This design was run with modified .lib files in place of the original ASAP7 PDK's. Gate delays, capacitances and power were changed (see the excerpt below), so these are not the results of the original ASAP7. The PDK's .lef, .gds and wire RC files are unchanged.

$ cat src/rtl/fifo_pkg.sv
// Shared constants and elaboration helpers for the flexible FIFO.
package fifo_pkg;

   localparam int FIFO_MODE_STD  = 0;
   localparam int FIFO_MODE_FWFT = 1;

   function automatic bit is_pow2(input int value);
      return (value >= 2) && ((value & (value - 1)) == 0);
   endfunction

endpackage

$ cat src/rtl/fifo_flex_if.sv
// Producer/consumer bundle for fifo_flex: data, handshakes, status and error flags.
interface fifo_flex_if #(
   parameter int DATA_WIDTH = 16,
   parameter int ADDR_WIDTH = 5
);

   logic [DATA_WIDTH-1:0] din;
   logic                  wr_en;
   logic                  fifo_full;
   logic                  fifo_afull;
   logic                  rd_en;
   logic [DATA_WIDTH-1:0] dout;
   logic                  fifo_empty;
   logic                  fifo_aempty;
   logic [ADDR_WIDTH:0]   count;
   logic                  err_clr;
   logic                  overflow;
   logic                  underflow;

   modport master (
      output din, wr_en, rd_en, err_clr,
      input  dout, fifo_full, fifo_afull, fifo_empty, fifo_aempty, count, overflow, underflow
   );

   modport slave (
      input  din, wr_en, rd_en, err_clr,
      output dout, fifo_full, fifo_afull, fifo_empty, fifo_aempty, count, overflow, underflow
   );

endinterface

$ cat src/rtl/fifo_ptr.sv
// Wrapping FIFO pointer; the MSB is the lap bit used for full/empty disambiguation.
module fifo_ptr #(
   parameter int PTR_WIDTH = 6
) (
   input  logic                 clk,
   input  logic                 rst,
   input  logic                 i_inc,
   output logic [PTR_WIDTH-1:0] o_ptr
);

   logic [PTR_WIDTH-1:0] r_ptr;

   always_ff @(posedge clk) begin
      if (rst) begin
         r_ptr <= '0;
      end else if (i_inc) begin
         r_ptr <= r_ptr + PTR_WIDTH'(1);
      end
   end

   assign o_ptr = r_ptr;

endmodule

$ cat src/rtl/fifo_flex.sv
// Single-clock FIFO with registered or fall-through read, threshold flags,
// occupancy count and sticky overflow/underflow flags.
module fifo_flex
   import fifo_pkg::*;
#(
   parameter int DATA_WIDTH = 16,
   parameter int FIFO_DEPTH = 32,
   parameter int ADDR_WIDTH = $clog2(FIFO_DEPTH),
   parameter int FWFT       = 0,
   parameter int AFULL_TH   = FIFO_DEPTH - 2,
   parameter int AEMPTY_TH  = 2
) (
   input  logic        clk,
   input  logic        rst,
   fifo_flex_if.slave  bus
);

   if (!is_pow2(FIFO_DEPTH)) begin : g_bad_depth
      $error("fifo_flex: FIFO_DEPTH must be a power of 2 and >= 2");
   end
   if (ADDR_WIDTH != $clog2(FIFO_DEPTH)) begin : g_bad_aw
      $error("fifo_flex: ADDR_WIDTH must equal clog2(FIFO_DEPTH)");
   end
   if (AFULL_TH < 1 || AFULL_TH > FIFO_DEPTH) begin : g_bad_afull
      $error("fifo_flex: AFULL_TH out of range");
   end
   if (AEMPTY_TH < 0 || AEMPTY_TH > FIFO_DEPTH - 1) begin : g_bad_aempty
      $error("fifo_flex: AEMPTY_TH out of range");
   end

   localparam int                PW        = ADDR_WIDTH + 1;
   localparam logic [ADDR_WIDTH:0] LP_AFULL  = AFULL_TH[ADDR_WIDTH:0];
   localparam logic [ADDR_WIDTH:0] LP_AEMPTY = AEMPTY_TH[ADDR_WIDTH:0];

   logic [DATA_WIDTH-1:0] r_mem [FIFO_DEPTH];
   logic [ADDR_WIDTH:0]   w_rd_ptr;
   logic [ADDR_WIDTH:0]   w_wr_ptr;
   logic [ADDR_WIDTH:0]   w_count;
   logic [ADDR_WIDTH-1:0] w_rd_addr;
   logic [ADDR_WIDTH-1:0] w_wr_addr;
   logic                  w_full;
   logic                  w_empty;
   logic                  w_rd_acc;
   logic                  w_wr_acc;
   logic                  r_overflow;
   logic                  r_underflow;

   assign w_rd_addr = w_rd_ptr[ADDR_WIDTH-1:0];
   assign w_wr_addr = w_wr_ptr[ADDR_WIDTH-1:0];
   assign w_count   = w_wr_ptr - w_rd_ptr;
   assign w_empty   = (w_rd_addr == w_wr_addr) && (w_rd_ptr[ADDR_WIDTH] == w_wr_ptr[ADDR_WIDTH]);
   assign w_full    = (w_rd_addr == w_wr_addr) && (w_rd_ptr[ADDR_WIDTH] != w_wr_ptr[ADDR_WIDTH]);

   // A pop in the same cycle frees a slot, so a write into a full FIFO is
   // accepted alongside it; a write never satisfies a read of an empty FIFO.
   assign w_rd_acc  = bus.rd_en && !w_empty;
   assign w_wr_acc  = bus.wr_en && (!w_full || w_rd_acc);

   fifo_ptr #(.PTR_WIDTH(PW)) u_rd_ptr (
      .clk   (clk),
      .rst   (rst),
      .i_inc (w_rd_acc),
      .o_ptr (w_rd_ptr)
   );

   fifo_ptr #(.PTR_WIDTH(PW)) u_wr_ptr (
      .clk   (clk),
      .rst   (rst),
      .i_inc (w_wr_acc),
      .o_ptr (w_wr_ptr)
   );

   always_ff @(posedge clk) begin
      if (w_wr_acc && !rst) begin
         r_mem[w_wr_addr] <= bus.din;
      end
   end

   if (FWFT == FIFO_MODE_FWFT) begin : g_fwft
      assign bus.dout = w_empty ? '0 : r_mem[w_rd_addr];
   end else begin : g_std
      logic [DATA_WIDTH-1:0] r_dout;

      always_ff @(posedge clk) begin
         if (rst) begin
            r_dout <= '0;
         end else if (w_rd_acc) begin
            r_dout <= r_mem[w_rd_addr];
         end
      end

      assign bus.dout = r_dout;
   end

   // Set wins over clear so an error in the clearing cycle is not lost.
   always_ff @(posedge clk) begin
      if (rst) begin
         r_overflow  <= 1'b0;
         r_underflow <= 1'b0;
      end else begin
         if (bus.wr_en && !w_wr_acc) begin
            r_overflow <= 1'b1;
         end else if (bus.err_clr) begin
            r_overflow <= 1'b0;
         end
         if (bus.rd_en && !w_rd_acc) begin
            r_underflow <= 1'b1;
         end else if (bus.err_clr) begin
            r_underflow <= 1'b0;
         end
      end
   end

   assign bus.count       = w_count;
   assign bus.fifo_full   = w_full;
   assign bus.fifo_empty  = w_empty;
   assign bus.fifo_afull  = (w_count >= LP_AFULL);
   assign bus.fifo_aempty = (w_count <= LP_AEMPTY);
   assign bus.overflow    = r_overflow;
   assign bus.underflow   = r_underflow;

endmodule

$ cat src/flat_wrapper.sv
// flat-port wrapper written by rule: the top's interface ports become plain ports
module fifo_flex_flat import fifo_pkg::*;
#(
   parameter int DATA_WIDTH = 16,
   parameter int FIFO_DEPTH = 32,
   parameter int ADDR_WIDTH = $clog2(FIFO_DEPTH),
   parameter int FWFT       = 0,
   parameter int AFULL_TH   = FIFO_DEPTH - 2,
   parameter int AEMPTY_TH  = 2
)
  (clk, rst, bus_din, bus_wr_en, bus_rd_en, bus_err_clr, bus_dout, bus_fifo_full, bus_fifo_afull, bus_fifo_empty, bus_fifo_aempty, bus_count, bus_overflow, bus_underflow);
  fifo_flex_if #(.DATA_WIDTH(DATA_WIDTH), .ADDR_WIDTH(ADDR_WIDTH)) bus_i ();
  input  logic clk;
  input  logic rst;
  input wire logic [$bits(bus_i.din)-1:0] bus_din;
  input wire logic [$bits(bus_i.wr_en)-1:0] bus_wr_en;
  input wire logic [$bits(bus_i.rd_en)-1:0] bus_rd_en;
  input wire logic [$bits(bus_i.err_clr)-1:0] bus_err_clr;
  output wire logic [$bits(bus_i.dout)-1:0] bus_dout;
  output wire logic [$bits(bus_i.fifo_full)-1:0] bus_fifo_full;
  output wire logic [$bits(bus_i.fifo_afull)-1:0] bus_fifo_afull;
  output wire logic [$bits(bus_i.fifo_empty)-1:0] bus_fifo_empty;
  output wire logic [$bits(bus_i.fifo_aempty)-1:0] bus_fifo_aempty;
  output wire logic [$bits(bus_i.count)-1:0] bus_count;
  output wire logic [$bits(bus_i.overflow)-1:0] bus_overflow;
  output wire logic [$bits(bus_i.underflow)-1:0] bus_underflow;
  assign bus_i.din = bus_din;
  assign bus_i.wr_en = bus_wr_en;
  assign bus_i.rd_en = bus_rd_en;
  assign bus_i.err_clr = bus_err_clr;
  assign bus_dout = bus_i.dout;
  assign bus_fifo_full = bus_i.fifo_full;
  assign bus_fifo_afull = bus_i.fifo_afull;
  assign bus_fifo_empty = bus_i.fifo_empty;
  assign bus_fifo_aempty = bus_i.fifo_aempty;
  assign bus_count = bus_i.count;
  assign bus_overflow = bus_i.overflow;
  assign bus_underflow = bus_i.underflow;
  fifo_flex #(.DATA_WIDTH(DATA_WIDTH), .FIFO_DEPTH(FIFO_DEPTH), .ADDR_WIDTH(ADDR_WIDTH), .FWFT(FWFT), .AFULL_TH(AFULL_TH), .AEMPTY_TH(AEMPTY_TH)) u_core (.clk(clk), .rst(rst), .bus(bus_i));
endmodule
$ cat config.mk
export PLATFORM = asap7
export DESIGN_NAME = fifo_flex_flat
export DESIGN_NICKNAME = d
export VERILOG_FILES = /design/src/rtl/fifo_pkg.sv /design/src/rtl/fifo_flex_if.sv /design/src/rtl/fifo_ptr.sv /design/src/rtl/fifo_flex.sv /design/src/flat_wrapper.sv
export SDC_FILE = /design/constraint.sdc
export NUM_CORES = 1
export LEC_CHECK = 0
export BC_NLDM_LIB_FILES = /design/modified/asap7sc7p5t_AO_RVT_FF_nldm_211120.lib /design/modified/asap7sc7p5t_INVBUF_RVT_FF_nldm_220122.lib /design/modified/asap7sc7p5t_OA_RVT_FF_nldm_211120.lib /design/modified/asap7sc7p5t_SIMPLE_RVT_FF_nldm_211120.lib /design/modified/asap7sc7p5t_SEQ_RVT_FF_nldm_220123.lib
export BUFFER_PORTS_ARGS = -buffer_cell BUFx2_ASAP7_75t_R
export CELL_PAD_IN_SITES_DETAIL_PLACEMENT = 0
export CELL_PAD_IN_SITES_GLOBAL_PLACEMENT = 1
export CORE_UTILIZATION = 45
export CORNER = BC
export DETAILED_ROUTE_END_ITERATION = 8
export PLACE_DENSITY_LB_ADDON = 0.25
export SLEW_MARGIN = 20
export SYNTH_ARGS = -nofsm -noshare
export SYNTH_HDL_FRONTEND = slang
export SYNTH_SLANG_ARGS = --single-unit
$ cat constraint.sdc
# times in ps, capacitances in fF
create_clock -name clk -period 350 [get_ports clk]
set_input_delay 35 -clock clk [delete_from_list [all_inputs] [get_ports clk]]
set_output_delay 35 -clock clk [all_outputs]
set_load 2 [all_outputs]
$ cat asap7_excerpts/config.mk
# Some lines of asap7/config.mk
# The design's config.mk overrides what is set with ?=.
export DONT_USE_CELLS          = *x1p*_ASAP7* *xp*_ASAP7*
export DONT_USE_CELLS          += SDF* ICG*
export PLACE_DENSITY ?= 0.60
export MIN_ROUTING_LAYER       ?= M2
export MIN_CLK_ROUTING_LAYER   ?= M4
export MAX_ROUTING_LAYER       ?= M7
$ cat asap7_excerpts/tech.lef
# Some lines of asap7/lef/asap7_tech_1x_201209.lef
LAYER M2
  TYPE ROUTING ;
  DIRECTION HORIZONTAL ;
  WIDTH 0.018 ;
  PITCH 0.045 0.036 ;
END M2
LAYER M3
  TYPE ROUTING ;
  DIRECTION VERTICAL ;
  PITCH 0.036 ;
  WIDTH 0.018 ;
END M3
LAYER M4
  TYPE ROUTING ;
  DIRECTION HORIZONTAL ;
  PITCH 0.048 ;
  WIDTH 0.024 ;
END M4
LAYER M5
  TYPE ROUTING ;
  DIRECTION VERTICAL ;
  PITCH 0.048 ;
  WIDTH 0.024 ;
END M5
LAYER M6
  TYPE ROUTING ;
  DIRECTION HORIZONTAL ;
  PITCH 0.064 ;
  WIDTH 0.032 ;
END M6
LAYER M7
  TYPE ROUTING ;
  DIRECTION VERTICAL ;
  PITCH 0.064 ;
  WIDTH 0.032 ;
  TYPE ROUTING ;
  DIRECTION VERTICAL ;
END M7
# Some lines of asap7/lef/asap7sc7p5t_28_R_1x_220121a.lef
SITE asap7sc7p5t
  CLASS CORE ;
  SIZE 0.054 BY 0.270 ;
END asap7sc7p5t
$ cat asap7_excerpts/setRC.tcl
# Some lines of asap7/setRC.tcl
# Resistance in kohm and capacitance in fF, per um of wire. Final timing uses extracted values instead.
set_layer_rc -layer M2 -resistance 4.62311E-02 -capacitance 1.84542E-01
set_layer_rc -layer M3 -resistance 3.63251E-02 -capacitance 1.53955E-01
set_layer_rc -layer M4 -resistance 2.03083E-02 -capacitance 1.89434E-01
set_layer_rc -layer M5 -resistance 1.93005E-02 -capacitance 1.71593E-01
set_layer_rc -layer M6 -resistance 1.18619E-02 -capacitance 1.76146E-01
set_layer_rc -layer M7 -resistance 1.25311E-02 -capacitance 1.47030E-01
set_wire_rc -signal -resistance 3.23151E-02 -capacitance 1.73323E-01
set_wire_rc -clock -resistance 5.13971E-02 -capacitance 1.44549E-01
$ cat asap7_excerpts/modified/cells.lib
/* modified .lib: these are not the original PDK's values */
/* Excerpt of the modified library that the flow read. Cells: for some kinds of gate, the type with
   the most instances after synthesis of the first run. Some cells of the worst setup path after
   synthesis of the first run are included. Some of that path's arcs have their delay table, with
   only the index points near the path's slews and loads. Of an arc's conditions, only those that
   set its delay on the path are kept. The other tables are samples, cut to their first index
   points. Units and nominal conditions, the same in each file, are given once. Other cells,
   attributes and tables are omitted. */
/* /design/modified/asap7sc7p5t_AO_RVT_FF_nldm_211120.lib (modified) */
library (asap7sc7p5t_AO_RVT_FF_nldm_211120) {
  delay_model : table_lookup;
  capacitive_load_unit (1,ff);
  leakage_power_unit : "1pW";
  time_unit : "1ps";
  voltage_unit : "1V";
  nom_voltage : 0.77;
  lu_table_template (delay_template_7x7_x1) {
    variable_1 : input_net_transition;
    variable_2 : total_output_net_capacitance;
  }
  power_lut_template (power_template_7x7_x1) {
    variable_1 : input_transition_time;
    variable_2 : total_output_net_capacitance;
  }
  cell (AO21x1_ASAP7_75t_R) {
    area : 0.08748;
    leakage_power () {
      value : 84.4756;
    }
    pin (Y) {
      direction : output;
      function : "(A1 * A2) + (B)";
      timing () {
        related_pin : "A1";
        timing_sense : positive_unate;
        timing_type : combinational;
        cell_rise (delay_template_7x7_x1) {
          index_1 ("5, 10, 20");
          index_2 ("0.72, 1.44, 2.88");
          values ( \
            "12.6747, 15.0129, 19.201", \
            "13.5772, 15.9192, 20.1017", \
            "15.0714, 17.4562, 21.6833" \
          );
        }
      }
      internal_power () {
        related_pin : "B";
        when : "(!A1 * !A2)";
        rise_power (power_template_7x7_x1) {
          index_1 ("5, 10, 20");
          index_2 ("0.72, 1.44, 2.88");
          values ( \
            "0.124563, 0.130423, 0.135505", \
            "0.118582, 0.123404, 0.128664", \
            "0.11508, 0.119451, 0.125006" \
          );
        }
      }
    }
    pin (A1) {
      direction : input;
      capacitance : 0.496006;
    }
    pin (A2) {
      direction : input;
      capacitance : 0.507338;
    }
    pin (B) {
      direction : input;
      capacitance : 0.50757;
    }
  }
}
/* /design/modified/asap7sc7p5t_INVBUF_RVT_FF_nldm_220122.lib (modified) */
library (asap7sc7p5t_INVBUF_RVT_FF_nldm_211120) {
  lu_table_template (delay_template_7x7_x1) {
    variable_1 : input_net_transition;
    variable_2 : total_output_net_capacitance;
  }
  cell (BUFx2_ASAP7_75t_R) {
    area : 0.0729;
    leakage_power () {
      value : 99.1556;
    }
    pin (Y) {
      direction : output;
      function : "A";
      timing () {
        related_pin : "A";
        timing_sense : positive_unate;
        timing_type : combinational;
        cell_fall (delay_template_7x7_x1) {
          index_1 ("5, 10, 20");
          index_2 ("1.44, 2.88, 5.76, 11.52");
          values ( \
            "12.4574, 14.5131, 18.0615, 24.5176", \
            "13.9807, 16.0379, 19.5591, 26.0132", \
            "16.8875, 18.9528, 22.4765, 28.8914" \
          );
        }
      }
    }
    pin (A) {
      direction : input;
      capacitance : 0.513567;
    }
  }
  cell (INVx1_ASAP7_75t_R) {
    area : 0.04374;
    leakage_power () {
      value : 36.204;
    }
    pin (Y) {
      direction : output;
      function : "!A";
      timing () {
        related_pin : "A";
        timing_sense : negative_unate;
        timing_type : combinational;
        cell_rise (delay_template_7x7_x1) {
          index_1 ("5, 10, 20");
          index_2 ("2.88, 5.76, 11.52");
          values ( \
            "12.6888, 21.4586, 38.9888", \
            "14.6023, 23.4178, 40.9126", \
            "18.6462, 27.4664, 44.9056" \
          );
        }
      }
    }
    pin (A) {
      direction : input;
      capacitance : 0.779436;
    }
  }
}
/* /design/modified/asap7sc7p5t_OA_RVT_FF_nldm_211120.lib (modified) */
library (asap7sc7p5t_OA_RVT_FF_nldm_211120) {
  lu_table_template (delay_template_7x7_x1) {
    variable_1 : input_net_transition;
    variable_2 : total_output_net_capacitance;
  }
  cell (OA211x2_ASAP7_75t_R) {
    area : 0.11664;
    leakage_power () {
      value : 113.166;
    }
    pin (Y) {
      direction : output;
      function : "(A1 * B * C) + (A2 * B * C)";
      timing () {
        related_pin : "A1";
        timing_sense : positive_unate;
        timing_type : combinational;
        cell_rise (delay_template_7x7_x1) {
          index_1 ("5, 10, 20");
          index_2 ("1.44, 2.88");
          values ( \
            "20.7141, 23.8005", \
            "22.2332, 25.2172", \
            "25.1579, 28.2144" \
          );
        }
      }
    }
    pin (A1) {
      direction : input;
      capacitance : 0.422109;
    }
    pin (A2) {
      direction : input;
      capacitance : 0.444927;
    }
    pin (B) {
      direction : input;
      capacitance : 0.340873;
    }
    pin (C) {
      direction : input;
      capacitance : 0.348864;
    }
  }
}
/* /design/modified/asap7sc7p5t_SIMPLE_RVT_FF_nldm_211120.lib (modified) */
library (asap7sc7p5t_SIMPLE_RVT_FF_nldm_250407) {
  lu_table_template (delay_template_7x7) {
    variable_1 : input_net_transition;
    variable_2 : total_output_net_capacitance;
  }
  power_lut_template (power_template_7x7) {
    variable_1 : input_transition_time;
    variable_2 : total_output_net_capacitance;
  }
  cell (AND2x2_ASAP7_75t_R) {
    area : 0.08748;
    cell_leakage_power : 142.568;
    leakage_power () {
      value : 142.568;
    }
    pin (Y) {
      direction : output;
      function : "(A * B)";
      timing () {
        related_pin : "A";
        timing_sense : positive_unate;
        timing_type : combinational;
        cell_rise (delay_template_7x7) {
          index_1 ("10, 20");
          index_2 ("1.44, 2.88");
          values ( \
            "17.8277, 20.6866", \
            "19.8184, 22.6925" \
          );
        }
      }
    }
    pin (A) {
      direction : input;
      capacitance : 0.661667;
    }
    pin (B) {
      direction : input;
      capacitance : 0.675103;
    }
  }
  cell (MAJx2_ASAP7_75t_R) {
    area : 0.13122;
    cell_leakage_power : 274.033;
    leakage_power () {
      value : 274.033;
    }
    pin (Y) {
      direction : output;
      function : "(A * B) + (A * C) + (B * C)";
      timing () {
        related_pin : "C";
        timing_sense : positive_unate;
        timing_type : combinational;
        when : "(!A * B)";
        cell_fall (delay_template_7x7) {
          index_1 ("10, 20, 40, 80");
          index_2 ("1.44, 2.88, 5.76");
          values ( \
            "33.124, 37.167, 43.8481", \
            "37.0074, 41.0419, 47.7266", \
            "43.272, 47.414, 54.219", \
            "52.2964, 56.6709, 63.6719" \
          );
        }
      }
    }
    pin (A) {
      direction : input;
      capacitance : 0.59408;
    }
    pin (B) {
      direction : input;
      capacitance : 1.12563;
    }
    pin (C) {
      direction : input;
      capacitance : 0.969354;
    }
  }
  cell (NAND2x1_ASAP7_75t_R) {
    area : 0.08748;
    cell_leakage_power : 133.632;
    leakage_power () {
      value : 133.632;
    }
    pin (Y) {
      direction : output;
      function : "(!A) + (!B)";
      timing () {
        related_pin : "A";
        timing_sense : negative_unate;
        timing_type : combinational;
        cell_rise (delay_template_7x7) {
          index_1 ("5, 10");
          index_2 ("0.72, 1.44, 2.88");
          values ( \
            "6.5917, 8.29362, 11.6019", \
            "7.98488, 9.69697, 13.0278" \
          );
        }
      }
    }
    pin (A) {
      direction : input;
      capacitance : 1.11135;
    }
    pin (B) {
      direction : input;
      capacitance : 1.11297;
    }
  }
  cell (NOR2x1_ASAP7_75t_R) {
    area : 0.08748;
    cell_leakage_power : 55.9649;
    leakage_power () {
      value : 55.9649;
    }
    pin (Y) {
      direction : output;
      function : "(!A * !B)";
      timing () {
        related_pin : "A";
        timing_sense : negative_unate;
        timing_type : combinational;
        cell_rise (delay_template_7x7) {
          index_1 ("5, 10");
          index_2 ("0.72, 1.44");
          values ( \
            "9.67885, 12.3736", \
            "11.4174, 14.1981" \
          );
        }
      }
      internal_power () {
        related_pin : "B";
        rise_power (power_template_7x7) {
          index_1 ("5, 10");
          index_2 ("0.72, 1.44");
          values ( \
            "0.553638, 0.566433", \
            "0.539413, 0.550023" \
          );
        }
      }
    }
    pin (A) {
      direction : input;
      capacitance : 1.12212;
    }
    pin (B) {
      direction : input;
      capacitance : 1.13732;
    }
  }
  cell (OR3x1_ASAP7_75t_R) {
    area : 0.08748;
    cell_leakage_power : 150.71;
    leakage_power () {
      value : 150.71;
    }
    pin (Y) {
      direction : output;
      function : "(A) + (B) + (C)";
      timing () {
        related_pin : "A";
        timing_sense : positive_unate;
        timing_type : combinational;
        cell_rise (delay_template_7x7) {
          index_1 ("5, 10");
          index_2 ("0.72, 1.44, 2.88");
          values ( \
            "11.3835, 13.7554, 18.201", \
            "12.9871, 15.362, 19.8162" \
          );
        }
      }
    }
    pin (A) {
      direction : input;
      capacitance : 0.673306;
    }
    pin (B) {
      direction : input;
      capacitance : 0.631583;
    }
    pin (C) {
      direction : input;
      capacitance : 0.665656;
    }
  }
  cell (XNOR2x2_ASAP7_75t_R) {
    area : 0.16038;
    cell_leakage_power : 209.936;
    leakage_power () {
      value : 209.936;
    }
    pin (Y) {
      direction : output;
      function : "(A * B) + (!A * !B)";
    }
    pin (A) {
      direction : input;
      capacitance : 1.2554;
    }
    pin (B) {
      direction : input;
      capacitance : 1.17663;
    }
  }
  cell (XOR2x2_ASAP7_75t_R) {
    area : 0.16038;
    pin (Y) {
      direction : output;
      function : "(A * !B) + (!A * B)";
      timing () {
        related_pin : "B";
        timing_sense : non_unate;
        timing_type : combinational;
        cell_rise (delay_template_7x7) {
          index_1 ("10, 20");
          index_2 ("1.44, 2.88");
          values ( \
            "35.8029, 39.5051", \
            "39.9767, 43.6757" \
          );
        }
      }
    }
    pin (A) {
      direction : input;
      capacitance : 1.15516;
    }
    pin (B) {
      direction : input;
      capacitance : 1.25482;
    }
  }
}
/* /design/modified/asap7sc7p5t_SEQ_RVT_FF_nldm_220123.lib (modified) */
library (asap7sc7p5t_SEQ_RVT_FF_nldm_220123) {
  lu_table_template (delay_template_7x7) {
    variable_1 : input_net_transition;
    variable_2 : total_output_net_capacitance;
  }
  power_lut_template (passive_power_template_7x1) {
    variable_1 : input_transition_time;
  }
  cell (DFFHQNx1_ASAP7_75t_R) {
    area : 0.2916;
    leakage_power () {
      value : 156.726;
    }
    pin (QN) {
      direction : output;
      function : "IQN";
      timing () {
        related_pin : "CLK";
        timing_sense : non_unate;
        timing_type : rising_edge;
        cell_fall (delay_template_7x7) {
          index_1 ("5, 10");
          index_2 ("0.72, 1.44");
          values ( \
            "28.9989, 32.2101", \
            "30.3714, 33.5854" \
          );
        }
      }
    }
    pin (CLK) {
      direction : input;
      capacitance : 0.600311;
      internal_power () {
        when : "(!D * !QN)";
        fall_power (passive_power_template_7x1) {
          index_1 ("5, 10, 20");
          values ( \
            "0.766435, 0.760248, 0.754742" \
          );
        }
      }
    }
    pin (D) {
      direction : input;
      capacitance : 0.714552;
    }
    ff (IQN,IQNN) {
      clocked_on : "CLK";
      next_state : "!D";
    }
  }
}
# results with the modified .lib
After elaboration in Yosys (flattened, before gate mapping):

Memory sizes are Yosys's and may differ from the RTL's. A register that Yosys moved wholly into a read port is not among the register bits.
Index checks and enable logic that the tools add are counted.

* flip-flop bits (word level): 14
* memory bits (writable): 512
* input bits: 21
* output and inout port bits: 28
* word-level logic and storage cells: 33
* memories: 1

* add/sub/neg operators: 3
* $lt $le $gt $ge: 2
* equal/unequal tests: 3
* mux-type cells: 5
* reductions and logical operators: 15

Memory list
* u_core.r_mem: depth 32, width 16, read ports 1, clocked after Yosys merged registers in 1, wr ports 1, RTL line fifo_flex.sv:35 `logic [DATA_WIDTH-1:0] r_mem [FIFO_DEPTH];`

Operator list (number)
* adder 6 x 1 -> 6 bit (second input constant): 2
* logical AND 1 bit: 7
* >= comparator 6 x 5 -> 1 bit (second input constant): 1
* less-or-equal comparator 6 x 2 -> 1 bit (second input constant): 1
* subtractor 6 bit: 1
* equality test 5 bit: 1
* logical NOT 1 bit: 5
* 2-to-1 mux 1 bit: 5
* nonzero test 2 bit: 2
* equality test 1 bit: 1
* logical OR 1 bit: 1
* != test 1 bit: 1

Logic depth before layout (Yosys ltp):

Gate-level depths: netlist of the first run.

* depth in word-level cells: 9
* mapped depth: 12
* depth with buffers taken out: 8

Modules after synthesis:

From an unflattened synthesis of the first run, not the netlist that was laid out.

* cell total of the unflattened synthesis: 2801
* area, all modules: 371.775 µm²

By module, submodules not included
* fifo_flex: times used 1, cells an instance 2741, area each 362.911 µm², seq. area each 154.548 µm²
* fifo_ptr: times used 2, cells an instance 30, area each 4.432 µm², seq. area each 1.750 µm²

Worst setup path before layout of the first run:

No wires, ideal clock.

* path kind: register to output
* from: register u_core.u_rd_ptr.r_ptr[0], in the netlist u_core.u_rd_ptr.o_ptr[0]
* to: output bus_fifo_aempty
* data arrival time: 324.4 ps
* path slack: -9.4 ps
* cell stages (with the launch flop): 12
* path buffers: 4
* cells stage by stage: DFFHQNx1 > BUFx2 > INVx1 > BUFx2 > BUFx2 > BUFx2 > AND2x2 > FAx1 > MAJx2 > MAJx2 > XOR2x2 > AND4x1

* word-level cells in the longest chain between the ends: 2

Ends and longest elaborated chain
* start: declaration: RTL line fifo_ptr.sv:11 `logic [PTR_WIDTH-1:0] r_ptr;`
* start signal: assignment: RTL line fifo_ptr.sv:17 `r_ptr <= r_ptr + PTR_WIDTH'(1);`
* subtractor 6 bit: RTL line fifo_flex.sv:50 `assign w_count = w_wr_ptr - w_rd_ptr;`
* less-or-equal comparator 6 x 2 -> 1 bit: RTL line fifo_flex.sv:118 `assign bus.fifo_aempty = (w_count <= LP_AEMPTY);`
* end: declaration: RTL line flat_wrapper.sv:23 `output wire logic [$bits(bus_i.fifo_aempty)-1:0] bus_fifo_aempty;`

Every way passes these cells.

Final worst setup path of the first run:

Ends and elaborated chain as after synthesis.

Cells and area after synthesis of the first run, for the excerpt's cell types:

Instances and area
* DFFHQNx1: number 542, area 158.047 µm²
* AO21x1: number 450, area 39.366 µm²
* NOR2x1: number 369, area 32.280 µm²
* NAND2x1: number 364, area 31.843 µm²
* BUFx2: number 234, area 17.059 µm²
* INVx1: number 196, area 8.573 µm²
* OA211x2: number 168, area 19.596 µm²
* AND2x2: number 98, area 8.573 µm²
* OR3x1: number 68, area 5.949 µm²
* XNOR2x2: number 8, area 1.283 µm²
* XOR2x2: number 7, area 1.123 µm²
* MAJx2: number 2, area 0.262 µm²
* types not in the excerpt (28): number 406, area 48.231 µm²
* all cells: number 2912, area 372.184 µm²

Cell delays on the worst setup path before layout of the first run:

No wires, ideal clock.

* path kind: register to output
* clock arrival at the launching flip-flop: 0.0 ps

Arc by arc
* DFFHQNx1: timing arc CLK to QN, transitions rise to fall, slew at the input 0.0 ps, load 0.51 fF, arc delay 26.7 ps, output arrival 26.7 ps
* BUFx2: timing arc A to Y, transitions fall to fall, slew at the input 10.4 ps, load 2.96 fF, arc delay 16.3 ps, output arrival 43.0 ps
* INVx1: timing arc A to Y, transitions fall to rise, slew at the input 9.9 ps, load 3.12 fF, arc delay 15.3 ps, output arrival 58.3 ps
* BUFx2: timing arc A to Y, transitions rise to rise, slew at the input 23.9 ps, load 4.15 fF, arc delay 20.4 ps, output arrival 78.7 ps
* BUFx2: timing arc A to Y, transitions rise to rise, slew at the input 14.6 ps, load 9.16 fF, arc delay 24.7 ps, output arrival 103.4 ps
* BUFx2: timing arc A to Y, transitions rise to rise, slew at the input 27.9 ps, load 5.88 fF, arc delay 23.4 ps, output arrival 126.8 ps
* AND2x2: timing arc A to Y, transitions rise to rise, slew at the input 19.3 ps, load 1.48 fF, arc delay 19.8 ps, output arrival 146.6 ps
* FAx1: timing arc CI to CON, transitions rise to fall, slew at the input 10.4 ps, load 2.12 fF, arc delay 29.4 ps, output arrival 175.9 ps
* MAJx2: timing arc C to Y, transitions fall to fall, slew at the input 50.8 ps, load 0.97 fF, arc delay 44.3 ps, output arrival 220.3 ps
* MAJx2: timing arc C to Y, transitions fall to fall, slew at the input 13.0 ps, load 1.25 fF, arc delay 33.8 ps, output arrival 254.0 ps
* XOR2x2: timing arc B to Y, transitions fall to rise, slew at the input 13.3 ps, load 2.12 fF, arc delay 38.9 ps, output arrival 293.0 ps
* AND4x1: timing arc C to Y, transitions rise to rise, slew at the input 15.5 ps, load 2.00 fF, arc delay 31.4 ps, output arrival 324.4 ps

* data arrival time: 324.4 ps
* required time: 315.0 ps
* path slack: -9.4 ps

# results with the modified .lib
==> results.cfg, run 1 <==
[clock_network]
cts_tree = done
clockBufferDepth = 3
cts_made_buffers = 35
clock_latency_ps = 66
clkTransAtPathRegs_ps = 13
cts_root_buf = BUFx8
cts.sinks = 542
htreeDepth = 2

[drt]
wl_per_cell_um = 2.82
m3_length_um = 4130
dr_wl_m4_um = 805
dr_total_vias = 24900
drt_iter0_drc = 521
firstDrtPassIters = 5
drc = 0
vias_per_cell = 8.02
wl_m2_um = 3610
postRouteAntennaNets = 0
routed_wl_um = 8770

[timing]
setup_slack_ps = -11.9
worst_pin_slew_ps = 222
min_period_ps = 362
clock_skew_ps = 6.45
setup_viol = 3
rsz0062_at_grt = true
slew_headroom = 0.306
fin_crit_sh = 1.03
hold_viol = 0
drv_slew = 0
max_freq_ghz = 2.76

[synthesis]
synthCells = 2912
ys_warn_count = 1
synth_area_sq_um = 372
synth-seq-area-share = 0.425
syn_area_per_cell_sq_um = 0.128
synth.net_count = 2934
ys_ff_latch = 542
synthDistinctLibCells = 40

[critical_path]
cp_cell_sequence = INVx3, AND2x4, FAx1, MAJx2, MAJx2, XOR2x2, AND4x1, BUFx3
cpPeakStageDelay_ps = 50
worstPathRequired_ps = 315
worstPathMaxFanout = 4
cp-startpoint = u_core.u_rd_ptr.o_ptr[0]$_SDFFE_PP0P_
r2r_start = u_core.u_rd_ptr.o_ptr[1]$_SDFFE_PP0P_
cp_slowest_cell = DFFHQNx3
arrival_ps = 327
start_kind = flip-flop
crit_family = adder cells
crit_top_cell = MAJx2
cp-end-kind = primary output
critPathKind = reg -> out
crit_buf_inv = 2
rrSetupSlack_ps = 4

[finish]
mostFrequentLayoutCell = DFFHQNx1
diodes = 0
fin_nets = 2835
final_cell_mix = 539 x DFFHQNx1, 450 x AO21x1, 369 x NOR2x1
final_util = 0.471
drive_gt1_frac = 0.246
synthToLayoutAreaGrowth_pct = 4.00

[hold_path]
hold_class = in -> reg
hp-start = bus_rd_en

[grt]
use_m3 = 0.216
grt-ovfl-total = 0
grt_first_pass_wirelength_um = 12800
busiest_layer = M2
grt_pass1_vias = 21600
use_m2 = 0.273
track_usage = 0.109
use_m4 = 0.0228
grt_max_degree = 106

[run]
max-cap-violations = 0

[placed_design]
gp_congestion = 0.572
port_buffers = 48
post-place-ws_ps = 34.9
hpwl_um = 5390

[die]
placementRows = 106
initial_core_util = 0.453
dieWidth_um = 30.8
die_h_um = 30.8
dieArea_sq_um = 946
io_pins = 49
core_area_sq_um = 822

[power]
power_mw = 6.56
power_leakage_nw = 324
cellPowerDensity_nw_per_um2 = 16900
ir_drop_mv = 7.57

[status]
violations = negative setup slack
outcome = complete, but fails checks
==> worst paths after layout <==
| kind | endpoint | cells after the start |
|---|---|---|
| max | bus_fifo_aempty | 8 |
| min | u_core.bus.underflow$_SDFFE_PP0P_ | 3 |
| max reg2reg | u_core.bus.dout[7]$_SDFFE_PP0P_ | 7 |
| min reg2reg | u_core.r_mem[19][5]$_DFFE_PP_ | 1 |
==> power breakdown <==
| part | internal [mW] | switching (mW) | total, mW |
|---|---|---|---|
| Sequential | 2.74 | 0.122 | 2.86 |
| Clock | 1.46 | 0.946 | 2.41 |
| Combinational | 0.686 | 0.601 | 1.29 |
| Total | 4.89 | 1.67 | 6.56 |
==> cell families after synthesis <==
family | after synthesis | share of synthesized area
AO/OA/AOI/OAI | 871 | 0.242
XOR/XNOR | 15 | 0.00646
flip-flops | 542 | 0.425
adder cells (fa/ha/maj) | 3 | 0.00125
buffers and inverters | 477 | 0.0826
AND/OR/NAND/NOR | 1004 | 0.243
==> state kept, by name, indices dropped and copies added (netlist names) <==
signal                 count
u_core.r_mem             512
u_core.bus.dout           16
u_core.u_rd_ptr.o_ptr      6
u_core.u_wr_ptr.o_ptr      6
u_core.bus.overflow        1
u_core.bus.underflow       1
==> through the flow <==
stage	area, sq um	std cells	hold WS (ps)	setup TNS, ps
floorplan	372	2912	29.8	0
global placement	370	3030	30.7	0
detailed placement	370	3030	30.9	0
CTS	386	3099	1.23	-88.1
global route	387	3105	0.987	-57.4
finish	387	3105	5.88	-25.7
==> cell type report <==
class / instances / area, sq um
clock inverter: 11 / 1.05
inverter: 196 / 8.63
clock buffer: 52 / 14.2
fill: 4038 / 435
multi-input combinational: 1893 / 183
sequential: 542 / 158
tap: 266 / 7.76
timing repair buffer: 145 / 13.9
==> Yosys cell counts (all sizes together) <==
cell type,instances,area share
AND2,98,0.023
AND3,44,0.012
AND4,18,0.0054
AND5,5,0.0039
AO21,458,0.11
AO211,2,0.0013
AO221,13,0.0051
AO31,3,0.0019
AO32,10,0.0031
AO33,14,0.0055
AOI21,4,0.0013
AOI22,10,0.0039
AOI221,20,0.011
BUF,281,0.060
DFFHQN,542,0.42
FA,1,0.00055
INV,196,0.023
MAJ,2,0.00071
NAND2,364,0.086
NAND3,1,0.00043
NOR2,369,0.087
NOR3,2,0.00086
OA21,133,0.036
OA211,168,0.053
OA31,2,0.0012
OA33,4,0.0016
OAI21,30,0.0094
OR2,15,0.0035
OR3,68,0.016
OR4,12,0.0033
OR5,8,0.0025
XNOR2,8,0.0034
XOR2,7,0.0030
==> tightest hold or removal path: cells and delay by family <==
family,cells,cell delay [ps]
and+or+nand+nor,1,15
AOI/OAI and AO/OA,1,16
buffers and inverters,1,13
==> layer usage <==
metal | part of all wire | vias up
M1 | - | 9495
M2 | 0.41 | 13900
M3 | 0.47 | 1362
M4 | 0.092 | 134
M5 | 0.025 | 2
M6 | 0 | 0
M7 | 0 | -
==> repair_timing <==
action | CTS | global route
gates resized for setup | 11 | 7
setup buffers | 3 | 4
hold buffers | 3 | 0
endpoints found under the hold margin | 2 | 0
endpoints found under the setup margin | 4 | 5
pin swaps | 6 | 5
cloned | 0 | 1
No activity file was read; power rests on OpenSTA's default activity.
==> run 2: changes to the inputs <==
--- a/config.mk
+++ b/config.mk
@@ -16,4 +16,6 @@
 export SLEW_MARGIN = 20
 export SYNTH_ARGS = -nofsm -noshare
 export SYNTH_HDL_FRONTEND = slang
+export SYNTH_HIERARCHICAL = 1
+export SYNTH_MINIMUM_KEEP_SIZE = 0
 export SYNTH_SLANG_ARGS = --single-unit
# results with the modified .lib
==> run 2 against run 1 <==
Net effect:
- the flow still finishes with violations (negative setup slack)
- utilization fell by 0.068 points
- count of clock-buffer cells in the layout did not move
- cell area fell by 0.33%
- clock power fell by 3%
- worst setup slack improved by 6.4 ps
- clock skew rose by 1.4 ps
- maximum frequency rose by 1.8%
- routed wire length barely moved
- register-to-register slack improved by 9 ps
- via count fell by 2.9%
- hold slack improved by 2.1 ps
- non-clock buffer count fell by 5
- critical path type unchanged
- critical endpoint is now bus_fifo_afull
==> results.cfg, run 2 <==
[finish]
final_util = 0.470
diodes = 0
fin_nets = 2724
largest_register_ffs = 512
mostFrequentLayoutCell = AO21x1
drive_gt1_frac = 0.281
largest-register = u_core/r_mem
final_cell_mix = 594 x AO21x1, 539 x DFFHQNx1, 363 x NOR2x1
synthToLayoutAreaGrowth_pct = 3.77

[timing]
rsz0062_at_grt = true
worst_pin_slew_ps = 204
hold-worst-slack_ps = 7.98
min_period_ps = 355
max_freq_ghz = 2.81
hold_viol = 0
drv_slew = 0
setup_viol = 1
fin_crit_sh = 1.02
clock_skew_ps = 7.88
slew_headroom = 0.361
setup_slack_ps = -5.41
setup-tns-final_ps = -5.41

[grt]
use_m3 = 0.216
use_m4 = 0.0225
grt_max_degree = 86
grt_first_pass_wirelength_um = 12800
grt_pass1_vias = 21600
track_usage = 0.110
busiest_layer = M2
use_m2 = 0.281
grt-ovfl-total = 0

[clock_network]
cts_root_buf = BUFx8
cts.sinks = 542
cts_made_buffers = 35
htreeDepth = 2
clkTransAtPathRegs_ps = 12
cts_tree = done
clock_latency_ps = 66
clockBufferDepth = 3

[critical_path]
start_kind = flip-flop
cpPeakStageDelay_ps = 45
worstPathMaxFanout = 3
worstPathRequired_ps = 315
crit_buf_inv = 3
rrSetupSlack_ps = 13
crit_family = adder cells
critPathKind = reg -> out
arrival_ps = 320
cp_slowest_cell = DFFHQNx2
cp_cell_sequence = INVx5, INVx3, NAND2x1, FAx1, MAJx2, MAJx2, XOR2x2, OR4x1, NAND2x1, BUFx3
cp-end-kind = primary output

[run]
max-cap-violations = 0

[synthesis]
synthSimpleGateAreaFrac = 0.216
async_reset_ff_frac = 0
synthCells = 2801
synth_compound_area_frac = 0.281
synth_comb_area_leader = compound AO/OA/AOI/OAI gates
synth.net_count = 2823
synth-seq-area-share = 0.425
ys_ff_latch = 542
ys_top_cells_by_area = DFFHQNx1 43%, AO21x1 14%, NOR2x1 8.5%, AND2x2 6.3%, OA21x2 5.6%
synth_area_sq_um = 372
synth_top_area_frac = 0.425
syn_area_per_cell_sq_um = 0.133
synth.most_common_cell = AO21x1
ys_warn_count = 35
netlist_top_cells_count = 594 x AO21x1, 542 x DFFHQNx1, 363 x NOR2x1
synth-adder-area-share = 0.00125
synth_flop_cell = DFFHQNx1
synth_top_area_cell = DFFHQNx1
synth_xor_area_frac = 0.00820
synthDistinctLibCells = 44

[die]
dieArea_sq_um = 945
dieWidth_um = 30.7
core_area_sq_um = 821
initial_core_util = 0.453
placementRows = 106
die_h_um = 30.7
io_pins = 49

[drt]
wl_per_cell_um = 2.93
postRouteAntennaNets = 0
routed_wl_um = 8770
drc = 0
firstDrtPassIters = 4
dr_total_vias = 24200
drt_iter0_drc = 616
vias_per_cell = 8.08

[placed_design]
hpwl_um = 5140
port_buffers = 48
gp_congestion = 0.574

[hold_path]
hold_class = in -> reg

[power]
power_leakage_nw = 308
cellPowerDensity_nw_per_um2 = 16100
ir_drop_mv = 5.15

[status]
violations = negative setup slack
outcome = complete, but fails checks
-- run 2: cell count changes in the layout (fill, tap and decap cells not counted), moves of 40 or more --
cell / previous run / this run
AO21x1: 450 / 594
OR3x1: 68 / 14
AND2x2: 97 / 268
NAND2x1: 364 / 166
INVx1: 193 / 63
OA21x2: 133 / 204
AOI221x1: 20 / 60
OA211x2: 168 / 15
-- run 2: kinds of logic after synthesis --
logic type | Yosys count
AND/OR/NAND/NOR | 874
AO/OA/AOI/OAI | 1013
adder cells (fa/ha/maj) | 3
flip-flops | 542
buffers and inverters | 351
XOR/XNOR | 18
-- run 2: cell type report --
class,count,area [sq um]
Timing Repair inverter,1,0.0875
Clock inverter,8,0.875
Tap cell,266,7.76
Sequential cell,542,158
Timing Repair Buffer,140,13.1
Fill cell,3913,435
Clock buffer,52,13.7
Multi-Input combinational cell,1909,189
Inverter,73,3.65
-- run 2: per-layer routing --
| layer | vias to the layer above | wire [um] |
|---|---|---|
| M1 | 9226 | - |
| M2 | 13600 | 3810 |
| M3 | 1207 | 4060 |
| M4 | 104 | 749 |
| M5 | 0 | 145 |
| M6 | 0 | 0 |
| M7 | - | 0 |
-- run 2: stage by stage --
stage,instances,power (mW),area [sq um],worst slack (ps)
2_1_floorplan,2801,3.80,372,1.25
3_3_place_gp,2906,3.94,369,21.1
6_report,2991,6.23,386,-5.41
3_5_place_dp,2906,3.94,369,22.7
5_1_grt,2991,6.36,386,-17.6
4_1_cts,2979,6.24,385,-17.1
-- run 2: worst paths after layout --
| kind | start | end | depth (start not counted) |
|---|---|---|---|
| max reg2reg | u_core/u_rd_ptr/o_ptr[0]$_SDFFE_PP0P_ | u_core/bus.dout[4]$_SDFFE_PP0P_ | 10 |
| min | rst | u_core/u_rd_ptr/o_ptr[4]$_SDFFE_PP0P_ | 3 |
| min reg2reg | u_core/r_mem[20][10]$_DFFE_PP_ | u_core/r_mem[20][10]$_DFFE_PP_ | 2 |
| max | u_core/u_wr_ptr/o_ptr[0]$_SDFFE_PP0P_ | bus_fifo_afull | 10 |
-- run 2: tightest hold or removal path, cell delays in order --
cell and delay, ps:
BUFx2 9, BUFx2 19, NOR3x1 15
-- run 2: where the power goes --
part / internal [mW] / total (mW) / switching (mW)
logic: 0.485 / 1.05 / 0.570
clock network: 1.40 / 2.34 / 0.938
registers: 2.72 / 2.83 / 0.107
-- run 2: what timing repair did --
item	4_1_cts	5_1_grt
endpoints found under the hold margin	4	0
setup endpoints to repair	4	22
gates cloned	1	1
setup buffers	9	11
gates resized for setup	16	0
hold buffers	3	0
pin swaps	5	6
==> run 3: changes to the inputs <==
--- a/config.mk
+++ b/config.mk
@@ -12,7 +12,8 @@
 export CORE_UTILIZATION = 45
 export CORNER = BC
 export DETAILED_ROUTE_END_ITERATION = 8
-export PLACE_DENSITY_LB_ADDON = 0.25
+export GPL_ROUTABILITY_DRIVEN = 0
+export PLACE_DENSITY_LB_ADDON = 0.1
 export SLEW_MARGIN = 20
 export SYNTH_ARGS = -nofsm -noshare
 export SYNTH_HDL_FRONTEND = slang
# results with the modified .lib
==> run 3 against run 2 <==
Net effect:
- the flow still finishes with violations (negative setup slack)
- clock power grew 3%
- non-clock buffer count shrank 1
- global-route usage grew 0.55 points
- worst setup slack lost 10 ps
- count of clock-buffer cells in the layout grew 2
- combinational power is essentially flat
- sequential share of layout area shrank 0.12 points
- routed wire length grew 4.7%
- first-iteration DRC count shrank 20%
- clock skew shrank 0.45 ps
- sequential cell count is the same
- final cell count is the same
==> results.cfg, run 3 (synthesis gave the netlist of run 2 again) <==
[finish]
multi_input_area_sq_um = 188
fin_nets = 2722
final_cell_mix = 594 x AO21x1, 540 x DFFHQNx1, 363 x NOR2x1
largest-register = u_core/r_mem
nFillCells = 4002
design_area_sq_um = 387
drive_gt1_frac = 0.281
largest_register_ffs = 512
synthToLayoutAreaGrowth_pct = 4.06
regArea_sq_um = 158
fin_cells = 2991
mostFrequentLayoutCell = AO21x1
diodes = 0

[hold_path]
hold_class = in -> reg
holdPathStages = 3
hold_end = u_core/u_wr_ptr/o_ptr[4]$_SDFFE_PP0P_
hp-start = rst

[power]
cellInternalPower_mw = 4.68
comb_power_share = 0.169
sw_frac_of_total = 0.258
cellPowerDensity_nw_per_um2 = 16300
ir_drop_mv = 5.11
seq_power_share = 0.449
power_leakage_nw = 309
power_mw = 6.31
power_frac_clock = 0.382
p_sw_mw = 1.63

[timing]
clock_skew_ps = 7.43
setup-tns-final_ps = -25.5
hold-worst-slack_ps = 6.46
rsz0062_at_grt = true
min_period_ps = 366
fin_crit_sh = 1.05
slew_headroom = 0.473
hold_viol = 0
setup_viol = 3
max_freq_ghz = 2.73
drv_slew = 0
worst_pin_slew_ps = 169
setup_slack_ps = -15.8

[drt]
wl_per_cell_um = 3.07
vias_per_cell = 8.16
dr_total_vias = 24400
drt_iter0_drc = 491
routed_wl_um = 9180
postRouteAntennaNets = 0
wl_m2_um = 4080
m3_length_um = 4310
drc = 0
dr_wl_m4_um = 661
firstDrtPassIters = 4

[critical_path]
reg2reg_depth = 11
rrSetupSlack_ps = 9
critPathKind = reg -> out
cp-end-kind = primary output
worstPathMaxFanout = 3
r2r_start = u_core/u_rd_ptr/o_ptr[0]$_SDFFE_PP0P_
arrival_ps = 331
worst_r2r_endpoint = u_core/r_mem[6][2]$_DFFE_PP_
start_kind = flip-flop
worstPathRequired_ps = 315

[grt]
grt_max_degree = 76
track_usage = 0.115
grt-ovfl-total = 0
grt_pass1_vias = 21400
grt_first_pass_wirelength_um = 13300

[clock_network]
cts_root_buf = BUFx8
clockBufferDepth = 3
cts_tree = done
cts_made_buffers = 35
clkTransAtPathRegs_ps = 15
cts.sinks = 542
htreeDepth = 2
clock_latency_ps = 66

[die]
initial_core_util = 0.453
dieWidth_um = 30.7
core_area_sq_um = 821
placementRows = 106
die_h_um = 30.7
io_pins = 49
dieArea_sq_um = 945

[placed_design]
port_buffers = 48
place_inst = 2910
hpwl_um = 5390
post_dp_cell_area_sq_um = 369

[status]
violations = negative setup slack
outcome = complete, but fails checks

[run]
max-cap-violations = 0
[run 3: power groups by stage]
stage / Sequential, mW / Combinational (mW) / Clock [mW]
floorplan: 2.90 / 0.900 / 0
finish: 2.83 / 1.07 / 2.41
global route: 2.84 / 1.12 / 2.50
CTS: 2.83 / 1.07 / 2.43
global placement: 2.91 / 1.04 / 0
detailed placement: 2.91 / 1.04 / 0
[run 3: timing repair]
item	CTS	global route
hold buffers	3	0
gates resized for setup	9	6
pin swaps	6	6
setup buffers	9	7
setup endpoints to repair	4	47
hold endpoints to repair	4	0
gates cloned	1	0
[run 3: metrics by stage]
stage               setup slack, ps   util
floorplan                      1.25      -
global placement               11.7  0.450
detailed placement             8.02  0.450
CTS                           -28.0  0.471
global route                  -26.2  0.471
finish                        -15.8  0.471
[run 3: per-layer routing]
metal,part of all wire,global-route usage
M5,0.015,0.0144
M3,0.47,0.229
M6,0,0
M7,0,0
M4,0.072,0.0219
M2,0.44,0.294
[run 3: worst max-delay path: stages, from the launching register on]
cell and delay [ps]:
DFFHQNx2 46, INVx5 11, INVx4 7, NAND2x2 9, FAx1 25, MAJx2 44, MAJx2 35, XOR2x2 32
OR4x1 33, NAND2x1 8, BUFx3 13
[run 3: worst max path at each step]
| stage | from | to | slack [ps] | cells past startpoint |
|---|---|---|---|---|
| 6_report | u_core/u_wr_ptr/o_ptr[0]$_SDFFE_PP0P_ | bus_fifo_afull | -16 | 10 |
| 5_1_grt | u_core/u_wr_ptr/o_ptr[0]$_SDFFE_PP0P_ | bus_fifo_afull | -26 | 10 |
| 4_1_cts | u_core/u_wr_ptr/o_ptr[0]$_SDFFE_PP0P_ | bus_fifo_afull | -28 | 10 |
| 3_5_place_dp | u_core/u_wr_ptr/o_ptr[0]$_SDFFE_PP0P_ | bus_fifo_afull | 8 | 10 |
| 3_3_place_gp | u_core/u_wr_ptr/o_ptr[0]$_SDFFE_PP0P_ | bus_fifo_afull | 12 | 10 |
| 2_1_floorplan | u_core/u_rd_ptr/o_ptr[0]$_SDFFE_PP0P_ | bus_fifo_afull | 1 | 12 |
[run 3: area by class of cell]
| class | count | area share |
|---|---|---|
| Timing Repair Buffer | 139 | 0.0343 |
| Clock buffer | 54 | 0.0369 |
| Inverter | 73 | 0.00938 |
| Timing Repair inverter | 1 | 0.000226 |
| Multi-Input combinational cell | 1908 | 0.487 |
| Sequential cell | 542 | 0.409 |
| Tap cell | 266 | 0.0201 |
| Clock inverter | 8 | 0.00332 |
